<file path="src/rtl/controlador_7seg_multiplexado.sv">
// Time-multiplexed seven-segment controller: the value is captured (optionally Gray-decoded),
// converted to BCD by a sequential double-dabble, and the committed digits are scanned onto active-low lines.
module controlador_7seg_multiplexado #(
    parameter int W           = 8,
    parameter int D           = 4,
    parameter int REFRESH_DIV = 100000
) (
    input  logic         clk,
    input  logic         rst_n,
    input  logic [W-1:0] valor,
    input  logic         gray_en,
    input  logic         cargar,
    input  logic         blank_ceros,
    output logic         ocupado,
    output logic         overflow,
    output logic [6:0]   seg,
    output logic [D-1:0] an
);

    localparam int BW = 4 * D;
    localparam int NW = $clog2(W + 1);
    localparam int CW = $clog2(REFRESH_DIV);
    localparam int IW = (D > 1) ? $clog2(D) : 1;
    localparam logic [CW-1:0] CNT_MAX  = CW'(REFRESH_DIV - 1);
    localparam logic [IW-1:0] IDX_MAX  = IW'(D - 1);
    localparam logic [NW-1:0] ITER_MAX = NW'(W - 1);

    function automatic logic [31:0] calc_max_val();
        logic [31:0] m;
        m = 32'd1;
        for (int d = 0; d < D; d++) begin
            m = m * 32'd10;
        end
        return m - 32'd1;
    endfunction

    localparam logic [31:0] MAX_VAL = calc_max_val();

    function automatic logic [W-1:0] gray2bin(input logic [W-1:0] g);
        logic [W-1:0] b;
        b[W-1] = g[W-1];
        for (int i = W - 2; i >= 0; i--) begin
            b[i] = b[i+1] ^ g[i];
        end
        return b;
    endfunction

    function automatic logic [BW-1:0] add3(input logic [BW-1:0] v);
        logic [BW-1:0] r;
        r = v;
        for (int n = 0; n < D; n++) begin
            if (r[4*n +: 4] >= 4'd5) begin
                r[4*n +: 4] = r[4*n +: 4] + 4'd3;
            end else begin
                r[4*n +: 4] = r[4*n +: 4];
            end
        end
        return r;
    endfunction

    function automatic logic [6:0] glyph(input logic [3:0] dig);
        case (dig)
            4'd0:    return 7'b0000001;
            4'd1:    return 7'b1001111;
            4'd2:    return 7'b0010010;
            4'd3:    return 7'b0000110;
            4'd4:    return 7'b1001100;
            4'd5:    return 7'b0100100;
            4'd6:    return 7'b0100000;
            4'd7:    return 7'b0001111;
            4'd8:    return 7'b0000000;
            4'd9:    return 7'b0000100;
            default: return 7'b1111111;
        endcase
    endfunction

    typedef enum logic [1:0] {
        ST_IDLE   = 2'd0,
        ST_CONV   = 2'd1,
        ST_COMMIT = 2'd2
    } state_t;

    state_t        state_r, state_s;
    logic [W-1:0]  bin_r;
    logic [W-1:0]  cap_s;
    logic [BW-1:0] bcd_r;
    logic [BW-1:0] adj_s;
    logic [NW-1:0] iter_r;
    logic          ovf_pend_r;
    logic [BW-1:0] disp_r;
    logic [CW-1:0] cnt_r;
    logic [IW-1:0] idx_r;
    logic [3:0]    digit_s;
    logic          hi_zero_s;
    logic [6:0]    seg_s;

    // State register
    always_ff @(posedge clk) begin
        if (!rst_n) begin
            state_r <= ST_IDLE;
        end else begin
            state_r <= state_s;
        end
    end

    // Next-state logic; the W-th shift (iter_r == W-1) hands over to commit
    always_comb begin
        state_s = state_r;
        case (state_r)
            ST_IDLE: begin
                if (cargar) begin
                    state_s = ST_CONV;
                end else begin
                    state_s = ST_IDLE;
                end
            end
            ST_CONV: begin
                if (iter_r == ITER_MAX) begin
                    state_s = ST_COMMIT;
                end else begin
                    state_s = ST_CONV;
                end
            end
            ST_COMMIT: state_s = ST_IDLE;
            default:   state_s = ST_IDLE;
        endcase
    end

    // Capture value and pre-adjusted BCD for the current shift
    always_comb begin
        cap_s = valor;
        if (gray_en) begin
            cap_s = gray2bin(valor);
        end else begin
            cap_s = valor;
        end
        adj_s = add3(bcd_r);
    end

    // Conversion datapath, commit and busy flag
    always_ff @(posedge clk) begin
        if (!rst_n) begin
            bin_r      <= '0;
            bcd_r      <= '0;
            iter_r     <= '0;
            ovf_pend_r <= 1'b0;
            disp_r     <= '0;
            overflow   <= 1'b0;
            ocupado    <= 1'b0;
        end else begin
            ocupado <= (state_s != ST_IDLE);
            case (state_r)
                ST_IDLE: begin
                    if (cargar) begin
                        bin_r      <= cap_s;
                        bcd_r      <= '0;
                        iter_r     <= '0;
                        ovf_pend_r <= (32'(cap_s) > MAX_VAL);
                    end
                end
                ST_CONV: begin
                    bcd_r  <= {adj_s[BW-2:0], bin_r[W-1]};
                    bin_r  <= bin_r << 1;
                    iter_r <= iter_r + NW'(1);
                end
                ST_COMMIT: begin
                    disp_r   <= bcd_r;
                    overflow <= ovf_pend_r;
                end
                default: begin
                    bin_r <= bin_r;
                end
            endcase
        end
    end

    // Refresh counter and scanned digit index
    always_ff @(posedge clk) begin
        if (!rst_n) begin
            cnt_r <= '0;
            idx_r <= '0;
        end else if (cnt_r == CNT_MAX) begin
            cnt_r <= '0;
            idx_r <= (idx_r == IDX_MAX) ? '0 : idx_r + IW'(1);
        end else begin
            cnt_r <= cnt_r + CW'(1);
        end
    end

    // Segment selection: dash on overflow beats leading-zero blanking
    always_comb begin
        digit_s   = disp_r[4*idx_r +: 4];
        hi_zero_s = ((disp_r >> (4 * idx_r)) == '0);
        seg_s     = 7'b1111111;
        if (overflow) begin
            seg_s = 7'b1111110;
        end else if (blank_ceros && (idx_r != '0) && hi_zero_s) begin
            seg_s = 7'b1111111;
        end else begin
            seg_s = glyph(digit_s);
        end
    end

    // Registered display outputs
    always_ff @(posedge clk) begin
        if (!rst_n) begin
            seg <= 7'b1111111;
            an  <= '1;
        end else begin
            seg <= seg_s;
            an  <= ~(D'(1) << idx_r);
        end
    end

endmodule
</file>
<file path="config.mk">
export PLATFORM = ihp-sg13g2
export DESIGN_NAME = controlador_7seg_multiplexado
export DESIGN_NICKNAME = d
export VERILOG_FILES = /design/src/rtl/controlador_7seg_multiplexado.sv
export SDC_FILE = /design/constraint.sdc
export NUM_CORES = 1
export LEC_CHECK = 0
export BUFFER_PORTS_ARGS = -buffer_cell sg13g2_buf_1
export CORE_UTILIZATION = 60
export DETAILED_ROUTE_END_ITERATION = 7
export PLACE_DENSITY = 0.78
export SLEW_MARGIN = 20
export SYNTH_ARGS = -nofsm -noshare
export SYNTH_HDL_FRONTEND = slang
export SYNTH_SLANG_ARGS = --single-unit
</file>
<file path="constraint.sdc">
create_clock -name clk -period 1.95 [get_ports clk]
set_input_delay 0.0975 -clock clk [delete_from_list [all_inputs] [get_ports clk]]
set_output_delay 0.0975 -clock clk [all_outputs]
set_load 0.005 [all_outputs]
</file>
-- Word-level counts from Yosys, hierarchy flattened
Memories as Yosys holds them, arrays and structs flattened. A register that Yosys moved wholly into a read port is not among the register bits.
Index checks and enable logic that the tools add are counted.
- multipliers: 0
- magnitude comparators: 4
- reductions and logical operators: 10
- bitwise operators: 9
- muxes and demuxes: 15
- add/sub/neg operators: 7
- divide/modulo/power cells: 0
- equality and inequality tests: 6
- shift operators: 3
- operator list (operator ; count):
    $pmux W16 S2 ; 1
    $add A17 B1 Y17 const B ; 1
    $eq A17 B17 Y1 const B ; 1
    $ge A4 B3 Y1 const B ; 4
    $logic_not A16 Y1 ; 1
    $mux W16 ; 1
    $mux W4 ; 4
    $pmux W8 S2 ; 1
    $shiftx A16 B5 Y4 ; 1
    $shr A16 B4 Y16 ; 1
    $add A4 B2 Y4 const B ; 3
    $mux W8 ; 1
    $pmux W4 S2 ; 1
    $mux W7 ; 1
    $xor A1 B1 Y1 ; 7
    $reduce_bool A2 Y1 ; 3
    $add A4 B1 Y4 const B ; 1
    $eq A2 B2 Y1 const B ; 2
    $eq A4 B3 Y1 const B ; 1
    $mux W2 ; 2
    $not A4 Y4 ; 1
    $pmux W2 S2 ; 1
    $reduce_or A2 Y1 ; 2
    $shl A1 B2 Y4 const A ; 1
    10 further kinds ; 11
- word-level logic and storage cells: 64
- register bits: 70
- memories: 1
- bits in writable memories: 0
- memory bits (read-only): 112
- input port bits: 13
- latch bits: 0
- memories (memory ; words ; bits a word ; rd ports ; clocked after memory_dff ; wr ports ; line ; text):
    (no name shown) ; 16 ; 7 ; 1 ; 1 ; 0 ; 62 ; case (dig)

-- Longest topological paths before layout
Gate-level depths: netlist (run 1).
- word-level depth: 10
- depth in mapped cells: 8

-- Least setup slack after synthesis (run 1)
OpenSTA, ideal clock, no wires.
- path kind: register to register
- from: register idx_r[0]
- to: register seg[6]
- cell stages (with the launch flop): 9
- path slack: 0.833 ns
- data required time: 1.825 ns
- arrival: 0.992 ns
- clock period less this slack: 1.117 ns
- cells stage by stage: dfrbpq_1 buf_8 mux4_1 buf_4 or2_1 buf_2 nor2_1 or2_1 o21ai_1
- cells in the longest elaborated chain, start to end: 4
- ends and longest elaborated chain (element ; line ; text):
    start: declaration ; 92 ; logic [IW-1:0] idx_r;
    start signal: assignment ; 184 ; idx_r <= (idx_r == IDX_MAX) ? '0 : idx_r + IW'(1);
    $shr A16 B4 Y16 or $reduce_bool A2 Y1 (tied branches) ; 193, 197 ;
    $logic_not A16 Y1 or $logic_and A1 B1 Y1 (tied branches) ; 193, 197 ;
    $logic_and A1 B1 Y1 ; 197 ; end else if (blank_ceros && (idx_r != '0) && hi_zero_s) begin
    $reduce_or A2 Y1 (no source line) ; -- ;
    end signal: assignment ; 210 ; seg <= seg_s;
    end: declaration ; 16 ; output logic [6:0] seg,
Parallel ways exist; a longest one is shown, timed or not.
A chain may end at the register's enable or synchronous reset.

-- Final worst setup path (run 1)
- from: register idx_r[0]
- to: register seg[3]
Same word-level chain as after synthesis.

==> results of run 1 <==
[state kept, by name, indices dropped and copies added, names as in the netlist]
name     count
bcd_r       16
idx_r        2
disp_r      16
bin_r        8
ocupado      1
seg          7
iter_r       4
an           4
state_r      2
cnt_r       17
[stage by stage]
| step | setup WS, ns | std cells |
|---|---|---|
| global placement | 0.6704 | 525 |
| floorplan | 0.8330 | 520 |
| global route | 0.4696 | 545 |
| CTS | 0.5733 | 545 |
| finish | 0.5651 | 545 |
| detailed placement | 0.5924 | 525 |
[layout make-up]
type | count | area (um2) | area share (%)
multi-input combinational | 312 | 3270 | 38.86
tie | 78 | 566.1 | 6.728
inverter | 15 | 83.46 | 0.9920
clock buffer | 17 | 391.9 | 4.658
clock inverter | 3 | 16.33 | 0.1941
sequential | 77 | 3772 | 44.84
timing repair buffer | 43 | 313.9 | 3.731
[cell families (layout without fill, tap and decap cells)]
kind of cell / after synthesis / after routing / share of synthesized area [%]
flops: 77 / 77 / 50.39
mux: 26 / 26 / 7.441
other cells: 2 / 78 / 0.1939
buf+inv: 53 / 78 / 5.745
compound gates: 75 / 75 / 9.833
xor+xnor: 29 / 29 / 5.623
simple gates: 182 / 182 / 20.77
[synth_stat cells]
master            n
sg13g2_buf_8      2
sg13g2_mux4_1     4
sg13g2_tielo      1
sg13g2_inv_1     14
sg13g2_nand2b_1   6
sg13g2_buf_2     17
sg13g2_nor2_2     1
sg13g2_nand4_1    7
sg13g2_o21ai_1   40
sg13g2_nor4_1     4
sg13g2_nor2b_2    1
sg13g2_nor4_2     1
sg13g2_mux2_1    19
sg13g2_a21o_1     3
sg13g2_nor2_1    55
sg13g2_or2_1      8
sg13g2_buf_4      1
sg13g2_nand2_2    1
sg13g2_or3_2      1
sg13g2_or3_1      3
sg13g2_and2_1    19
sg13g2_a21oi_1   13
sg13g2_a221oi_1   1
sg13g2_buf_1     18
sg13g2_a21oi_2    1
sg13g2_a22oi_1   16
sg13g2_nor3_1    11
sg13g2_tiehi      1
sg13g2_xnor2_1   16
sg13g2_and4_1     2
sg13g2_nor2b_1    6
sg13g2_a21o_2     1
sg13g2_mux2_2     3
sg13g2_nand2_1   39
sg13g2_nand3_1   15
sg13g2_dfrbpq_1  77
sg13g2_inv_2      1
sg13g2_xor2_1    13
sg13g2_nand3b_1   2
[critical path, stage by stage, from the launching register on]
cell	delay, ns
sg13g2_dfrbpq_1	0.25
sg13g2_buf_2	0.17
sg13g2_mux4_1	0.34
sg13g2_or2_1	0.20
sg13g2_nor2_1	0.14
sg13g2_o21ai_1	0.08
sg13g2_nand4_1	0.07
[report_power, final]
group / internal (mW) / switching (mW) / total, mW
clock: 0.622 / 0.391 / 1.01
sequential: 2.16 / 0.0131 / 2.17
combinational: 0.0547 / 0.0911 / 0.146
[path summary, 6_finish.rpt]
check	from	end
setup / recovery	idx_r[0]	seg[3]
hold / removal	rst_n	bin_r[7]
setup reg to reg	idx_r[0]	seg[3]
hold reg to reg	bin_r[5]	bin_r[5]
[metal layers]
layer | GRT usage [%] | routed length [um]
Metal4 | 0 | 383
Metal3 | 10.14 | 4163
Metal5 | 0 | 12
Metal2 | 21.24 | 6418
==> results.md, run 1 <==
Status:
- The run finished, with violations left.
- The checks that failed: max-fanout violations.

Clock network:
- The TritonCTS clock tree is done.
- The quantity of gates resized following cts is 0.
- The number of hold buffers added after cts is 0.
- The clock reaches the later pin of the worst-skew pair after 0.33 ns.
- In this run the number of H-tree levels came out at 4.
- The longest clock path from root to sink contains 2 buffers.
- The number of clock buffers added by TritonCTS is 17.
- The clock slew seen by the registers of the worst setup and hold paths is 0.03 ns.
- The number of setup buffers added after CTS is 0.
- The tree is rooted in a sg13g2_buf_4.
- The clock sink total is 77.

Drt:
- The final wirelength is 10980 um.
- The number of remaining DRC errors is 0.
- After the first detailed-routing iteration, the DRC count stood at 249.
- The routed layout has 3104 vias.
- Once detail routing completed, the nets flagged for antenna violations numbered 0.
- After detailed routing, the average wire length per cell comes to 20.14 um.
- The number of vias per cell is 5.695.
- The first TritonRoute pass finished after 6 iterations.

Timing:
- The minimum period implied by the final worst setup slack is 1.385 ns.
- For the final database, setup skew stands at 0.005518 ns.
- The achievable clock frequency is 722.1 MHz.
- The minimum hold slack is 0.02332 ns.
- The transition time of the tightest slew-check pin is 0.4376 ns.
- The final number of max-transition violations was 0.
- Setup violations remaining at the end of the flow were counted as 0.
- The number of hold-slack violations in the final timing report came to 0.
- The worst slew slack as a fraction of its limit is 82.55%.
- The number of max-fanout violations in the final report is 1.
- Setup repair after global routing left no endpoint under its margin.
- Setup total negative slack on the finished layout was measured at 0 ns.
- The share of the clock period used by the worst path after layout is 71.02%.

Finish:
- The top cell types in the final layout, fill and taps aside, are sg13g2_dfrbpq_1 (77), sg13g2_tiehi (77), sg13g2_nor2_1 (55).
- Fill cells in the final layout number 575.
- In the final design database the tool counted 557 nets.
- With fillers left out, the area of the finished cells amounts to 8413 um2.
- For this run, the share of the core covered by cells in the final layout is 68.92%.
- Of the cells placed in the final design, the portion with a size suffix greater than 1 is 5.321%.
- The layout overhead on the synthesized area is 12.38%.
- 0 antenna diodes ended up in the layout.

Place:
- The cell area after placement is 8005 um2.
- At the end of routability-driven placement, the weighted congestion stood at 0.4806.
- Port buffering added 24 buffers.
- The half-perimeter wire length after placement is 8498 um.

Setup path:
- The worst setup path is captured at a flip-flop.
- The arrival time of data at the critical path endpoint is 1.59 ns.
- The number of cells traversed by the worst register-to-register path is 6.
- Of all nets on the critical path, the largest fanout is 8.
- STA classifies the critical path startpoint as a flip-flop.
- Setup slack on the worst reg-to-reg path comes out at 0.57 ns.
- Data on the critical path is required at its endpoint by 2.16 ns.
- The class of the most critical setup path is flip-flop to flip-flop.

Power:
- Summed over all cells, the static leakage comes to 280.5 nW.
- VDD sags by at most 0.005026 V.
- The sum of internal, switching and leakage power is 3.328 mW.
- The power per unit of standard cell area is 395.6 nW/um2.

Logic synthesis:
- For this run, the number of Yosys warnings is 1.
- A synthesized cell averages 16.86 um2.
- The gate count after technology mapping is 444.
- The area share of the largest cell type after synthesis is 50.39%.
- After synthesis, flip-flops and latches occupy 50.39% of the total area.
- By area the synthesized netlist is led by sg13g2_dfrbpq_1 (50%), sg13g2_nor2_1 (5.3%), sg13g2_o21ai_1 (4.8%), sg13g2_mux2_1 (4.6%), sg13g2_nand2_1 (3.8%).
- sg13g2_dfrbpq_1 takes more of the synthesized area than any other cell.
- The count of unique library cells instantiated by Yosys is 39.
- The post-synthesis instance area is 7486 um2.
- The synthesized design contains 77 register bits.

GRT:
- The number of antenna violations at the first check in global routing came to 0.
- The number of global-route vias before repair came to 3042.
- In the global route stage, overall resource usage came out at 7.497%.
- The largest net degree at the start of global routing is 17.
- The global-route wire length before repair is 18640 um.
- The total congestion overflow is 0.

Floorplan:
- The die outline area is 21520 um2.
- The floorplan has 29 rows.
- The core region is 12210 um2.
- The well tap count is 0.
- The chip height is 146.7 um.
- The die width is 146.7 um.
- For this design the top-level I/O count stands at 26.
- The effective utilization at floorplan is 61.33%.

Worst hold path:
- The count of cells along the worst hold path is 3.
- The min-delay analysis places its worst path in the category primary input to flip-flop.

Flow run:
- The number of maximum-capacitance violations is 0.
No activity file was read; power rests on OpenSTA's default activity.
==> run 2, diff against run 1 <==
==> constraint.sdc (replaced) <==
create_clock -name clk -period 1.45 [get_ports clk]
set_input_delay 0.0725 -clock clk [delete_from_list [all_inputs] [get_ports clk]]
set_output_delay 0.0725 -clock clk [all_outputs]
set_load 0.005 [all_outputs]
==> run 2 against run 1 <==
Net effect: critical endpoint is now seg[2]; sequential share of layout area shrank 0.30 points; core utilization rose by 0.46 points; die area unchanged; clock power up 36%; the run still ends with max-fanout violations unresolved.
==> results.md, run 2 (synthesis results as in run 1) <==
Timing:
- The final critical path takes up 91.14% of the cycle.
- The number of hold-slack violations in the final timing report is 0.
- Setup repair after global routing left no endpoint under its margin.
- The number of max-fanout violations in the final report is 1.
- The total negative slack for setup checks is 0 ns.
- The tightest hold path in the finished design has a slack of 0.04106 ns.
- The achievable clock frequency is 756.7 MHz.
- The minimum period implied by the final worst setup slack is 1.322 ns.
- The worst slew slack as a fraction of its limit is 84.57%.
- The final number of max-transition violations came to 0.
- The transition time of the tightest slew-check pin is 0.3869 ns.
- Setup violations remaining at the end of the flow were counted as 0.
- The largest clock skew in the final design is 0.005631 ns.

Clock network:
- The number of setup buffers added after CTS is 0.
- TritonCTS built the clock tree.
- The number of buffers added by the clock tree synthesis step is 17.
- Clock-pin slew was measured on the worst setup and hold paths at 0.03 ns.
- The number of hold buffers added after cts is 2.
- The quantity of gates resized following cts is 0.
- The clock network latency to the later pin of the worst-skew pair is 0.33 ns.
- The longest clock path from root to sink contains 2 buffers.
- CTS saw 77 sinks.
- The count of H-tree levels built during CTS is 4.
- The tree is rooted in a sg13g2_buf_4.

GRT:
- The number of antenna violations at the first check in global routing came to 0.
- In the global route stage, overall resource usage came out at 7.191%.
- The total congestion overflow is 0.
- The number of global-route vias before repair is 2979.
- The global-route wire length before repair is 17890 um.
- The largest net degree at the start of global routing is 17.

Floorplan:
- The core region is 12210 um2.
- During I/O placement, the number of pins put on the boundary was 26.
- The chip height is 146.7 um.
- The die covers 21520 um2.
- The die width is 146.7 um.
- For this floorplan the total number of well-tap instances is 0.
- Row generation in the floorplan step produced 29 rows.
- For this configuration, the core starts out at a cell density of 61.33%.

Drt:
- The violation count after the first detailed-routing iteration is 179.
- The number of optimization iterations in the first detailed-route pass is 5.
- The number of vias per cell is 5.530.
- Dividing the detail-routed wire length by the instance count gives 19.25 um.
- The final wirelength is 10570 um.
- The routed via count is 3036.
- The post-route antenna net violation count is 0.
- The number of remaining DRC errors is 0.

Power:
- For this design the total switching power over the nets is 0.6743 mW.
- In this run switching power makes up 15.02% of total power.
- The internal power is 3.815 mW.
- Combinational logic is responsible for 4.5% of the overall power.
- The static leakage is 278.6 nW.
- The power per unit of standard cell area is 530.1 nW/um2.
- The clock power share is 30.6%.
- After layout, the design draws a total of 4.490 mW.
- The maximum vdd drop is 0.005600 V.
- Sequential cells burn 65.0% of the power.

Worst hold path:
- The path category of the worst min-delay check is primary input to flip-flop.

Flow run:
- The tool flagged a number of max-cap violations equal to 0.

Finish:
- The register ranked first by flip-flop count is cnt_r.
- The post-route netlist has 5.647% of its cells at a drive strength greater than 1.
- Compared with the post-synthesis result, the final layout area differs by 13.14%.
- The number of inserted diodes is 0.
- The layout net count is 561.
- In the layout the commonest cells are sg13g2_dfrbpq_1 (77), sg13g2_tiehi (77), sg13g2_nor2_1 (55).
- The largest registers in the layout are cnt_r: 17 flops, bcd_r: 16 flops, disp_r: 16 flops.
- The register with the most flip-flops in the layout has 17 of them.

Setup path:
- The class of the most critical setup path is flip-flop to flip-flop.
- The type of destination of the critical path is a flip-flop.
- The element type at the critical path start is a flip-flop.
- In this run the worst path has a maximum fanout of 8.
- The arrival time of data at the critical path endpoint is 1.52 ns.
- The worst endpoint required time is 1.65 ns.

Place:
- Input and output buffers added on the ports amount to 24.
- The global placement routability congestion is 0.4825.
- The half-perimeter wire length after placement is 8008 um.

Status:
- The run finished, with violations left.
- The checks that failed: max-fanout violations.
run 2: cell types whose count changed in the layout (fill, tap and decap cells not counted):
cell,change
sg13g2_dlygate4sd3_1,+2
sg13g2_buf_2,+1
sg13g2_buf_4,+1
run 2: through the flow:
| step | utilization (%) | cell area [um2] | instances | setup slack (ns) |
|---|---|---|---|---|
| floorplan | - | 8038 | 520 | 0.3330 |
| global placement | 65.77 | 8029 | 527 | 0.2013 |
| detailed placement | 65.77 | 8029 | 527 | 0.1778 |
| CTS | 69.38 | 8470 | 549 | 0.1630 |
| global route | 69.38 | 8470 | 549 | 0.01179 |
| finish | 69.38 | 8470 | 549 | 0.1284 |
run 2: final timing paths:
path	slack [ns]	cells after the start	to	start
max	0.13	5	seg[2]	idx_r[0]
min	0.04	4	bin_r[2]	valor[2]
max reg2reg	0.13	5	seg[2]	idx_r[0]
min reg2reg	0.29	2	bin_r[1]	bin_r[1]
run 2: cell type report:
type                       count  area (um2)
clock buffer                  17       391.9
multi-input combinational    312        3270
timing repair buffer          47       370.1
sequential                    77        3772
fill                         553        3738
inverter                      15       83.46
clock inverter                 3       16.33
tie                           78       566.1
run 2: power by group through the flow:
stage          clock network (mW)  registers (mW)  logic, mW
2_1_floorplan                   0            2.94      0.150
5_1_grt                      1.51            2.92      0.226
6_report                     1.37            2.92      0.200
3_3_place_gp                    0            2.94      0.189
4_1_cts                      1.40            2.92      0.198
3_5_place_dp                    0            2.95      0.194
run 2: metal layers:
metal	part of all wire [%]	up-vias	routed length, um	GRT usage (%)
Metal5	0	-	0	0
Metal4	2.9	0	305	0.1287
Metal3	40	51	4195	10.29
Metal2	57	1293	6069	19.50
Metal1	-	1692	-	-
run 2: critical path, stage by stage, from the launching register on:
cell and delay, ns:
sg13g2_dfrbpq_1 0.33, sg13g2_buf_1 0.16, sg13g2_a22oi_1 0.08, sg13g2_a221oi_1 0.37, sg13g2_a21oi_1 0.14, sg13g2_o21ai_1 0.10
==> run 3, diff against run 2 <==
--- a/config.mk
+++ b/config.mk
@@ -5,10 +5,10 @@
 export SDC_FILE = /design/constraint.sdc
 export NUM_CORES = 1
 export LEC_CHECK = 0
-export BUFFER_PORTS_ARGS = -buffer_cell sg13g2_buf_1
 export CORE_UTILIZATION = 60
 export DETAILED_ROUTE_END_ITERATION = 7
-export PLACE_DENSITY = 0.78
+export DONT_BUFFER_PORTS = 1
+export PLACE_DENSITY = 0.76
 export SLEW_MARGIN = 20
 export SYNTH_ARGS = -nofsm -noshare
 export SYNTH_HDL_FRONTEND = slang
==> run 3 against run 2 <==
Net effect: routed wire length increased by 5.4%; core utilization increased by 0.52 points; design area increased by 0.75%; final cell count decreased by 1.8%; clock power about the same; non-clock buffer count decreased by 10; first-iteration DRC count increased by 34%; flip-flop and latch count unchanged; the flow still finishes with violations (max-fanout violations).
==> results.md, run 3 (synthesis results as in run 1) <==
GRT:
- Global routing consumed, over all layers together, 7.479% of the routing resources.
- The number of global-route vias before repair came to 2994.
- The total overflow left after global routing is 0.
- Entering global routing, the biggest net connects 23 pins.
- The global-route wire length before repair is 18400 um.
- The number of antenna violations at the first check in global routing came to 0.

Place:
- Routability-driven placement finished with a final weighted congestion of 0.4638.
- Input and output buffers added on the ports amount to 0.
- The half-perimeter wire length after placement is 8069 um.
- Prior to clock tree synthesis, the placed netlist has a worst setup slack of 0.08530 ns.

Setup path:
- The worst setup path is of the flip-flop to flip-flop kind.
- The critical-path maximum fanout is 8.
- STA puts the critical path data arrival time at 1.54 ns.
- STA classifies the critical path startpoint as a flip-flop.
- STA puts the critical path data required time at 1.67 ns.
- The type of destination of the critical path is a flip-flop.

Timing:
- The largest clock skew in the final design is 0.003859 ns.
- Setup repair after global routing left no endpoint under its margin.
- The number of hold-slack violations in the final timing report is 0.
- The number of max-fanout violations in the final report is 1.
- The routed design could run at a clock period as short as 1.325 ns.
- The share of the clock period used by the worst path after layout is 91.39%.
- Setup slack on the critical path of the routed design comes to 0.1249 ns.
- The achievable clock frequency is 754.7 MHz.
- The transition time of the tightest slew-check pin is 0.2998 ns.
- The number of failing setup endpoints in the final timing report is 0.
- The worst slew slack as a fraction of its limit is 88.04%.
- The total negative slack for setup checks is 0 ns.
- The final number of max-transition violations came to 0.

Drt:
- After detailed routing, the average wire length per cell comes to 20.68 um.
- The final wirelength is 11150 um.
- The violation count after the first detailed-routing iteration is 240.
- The routed wire length on Metal3 is 4470 um.
- The post-route antenna net violation count is 0.
- After detailed routing, the number of remaining DRC violations is 0.
- The number of vias per cell is 5.814.
- The number of optimization iterations in the first detailed-route pass is 6.
- In the detailed route, the total length drawn on Metal4 is 615 um.
- For this block, wires on Metal2 add up to 6060 um.
- The routed via count is 3134.

Clock network:
- The clock sink total is 77.
- The number of buffers added by the clock tree synthesis step is 17.
- The clock network latency to the later pin of the worst-skew pair is 0.34 ns.
- The clock root buffer is sg13g2_buf_4.
- The number of buffers between clock root and the deepest sink is 2.
- The clock slew seen by the registers of the worst setup and hold paths is 0.03 ns.
- The count of H-tree levels built during CTS is 4.
- TritonCTS built the clock tree.

Finish:
- Cells with a size suffix above 1 make up 6.308% of the layout.
- The register with the most flip-flops in the layout has 17 of them.
- The repair_antennas step left the layout with diodes totalling 0.
- The register ranked first by flip-flop count is cnt_r.
- The layout net count is 551.
- The library cells used most frequently in the layout, excluding fill and tap cells, are sg13g2_dfrbpq_1 (77), sg13g2_tiehi (77), sg13g2_nor2_1 (55).
- The filler cells instantiated in the layout total 536.
- The largest registers in the layout are cnt_r: 17 flops, bcd_r: 16 flops, disp_r: 16 flops.
- The layout overhead on the synthesized area is 13.98%.

Power:
- The static leakage is 282.7 nW.
- The power per unit of standard cell area is 528.3 nW/um2.
- The maximum vdd drop is 0.005614 V.

Worst hold path:
- The path category of the worst min-delay check is primary input to flip-flop.

Flow run:
- Across the run, the number of max-cap violations was 0.

Status:
- The run finished, with violations left.
- The checks that failed: max-fanout violations.

Floorplan:
- The count of boundary I/O pins is 26.
- After floorplanning, the core was divided into 29 placement rows.
- The flow inserted 0 tap cells.
- The chip height is 146.7 um.
- The die width is 146.7 um.
- The die outline area is 21520 um2.
- The core area is 12210 um2.
- The effective utilization at floorplan is 61.33%.
run 3: worst max-delay path: stages (launching register included):
cell and delay [ns]:
sg13g2_dfrbpq_1 0.27, sg13g2_inv_2 0.11, sg13g2_a21o_2 0.21, sg13g2_a22oi_1 0.11
sg13g2_nand2b_1 0.09, sg13g2_dlygate4sd3_1 0.38, sg13g2_o21ai_1 0.04
run 3: where the power goes:
part	internal (mW)	switching [mW]
clock	0.838	0.550
combinational	0.0867	0.115
sequential	2.90	0.0196
run 3: repair_timing:
item                                    4_1_cts  5_1_grt
endpoints found under the setup margin        0        3
gates resized for setup                       0        2
hold buffers                                 17        0
hold endpoints to repair                     42        0
setup buffers                                 0        1
run 3: metrics by stage:
| stage | cells | area [um2] | total power [mW] | utilization (%) | hold WS (ns) |
|---|---|---|---|---|---|
| 5_1_grt | 539 | 8533 | 4.657 | 69.90 | 0.03600 |
| 2_1_floorplan | 520 | 8038 | 3.090 | - | 0.2190 |
| 3_3_place_gp | 498 | 7813 | 3.105 | 64.00 | 0.1788 |
| 6_report | 539 | 8533 | 4.508 | 69.90 | 0.01400 |
| 4_1_cts | 535 | 8499 | 4.528 | 69.62 | 0.02387 |
| 3_5_place_dp | 498 | 7813 | 3.113 | 64.00 | 0.1833 |
run 3: layout make-up:
cell class              instances  area [um2]  share of cell area [%]
flip-flops and latches         77        3772                   44.21
multi-input cells             312        3271                   38.34
tie cells                      78       566.1                   6.634
repair buffers                 37       431.8                   5.061
clock buffers                  17       391.9                   4.593
inverters                      15       83.46                  0.9781
clock inverters                 3       16.33                  0.1914
run 3: worst paths after layout:
kind	slack [ns]	cells after the start	from	endpoint
setup / recovery	0.12	6	state_r[0]	bin_r[3]
hold / removal	0.01	4	valor[5]	bin_r[5]
setup reg to reg	0.12	6	state_r[0]	bin_r[3]
hold reg to reg	0.29	2	bin_r[1]	bin_r[1]
run 3: layer usage:
layer   share of wire (%)  GRT usage, %  vias up
Metal2                 54         20.31     1351
Metal5                  0             0        -
Metal1                  -             -     1676
Metal3                 40         10.71      107
Metal4                5.5       0.08580        0
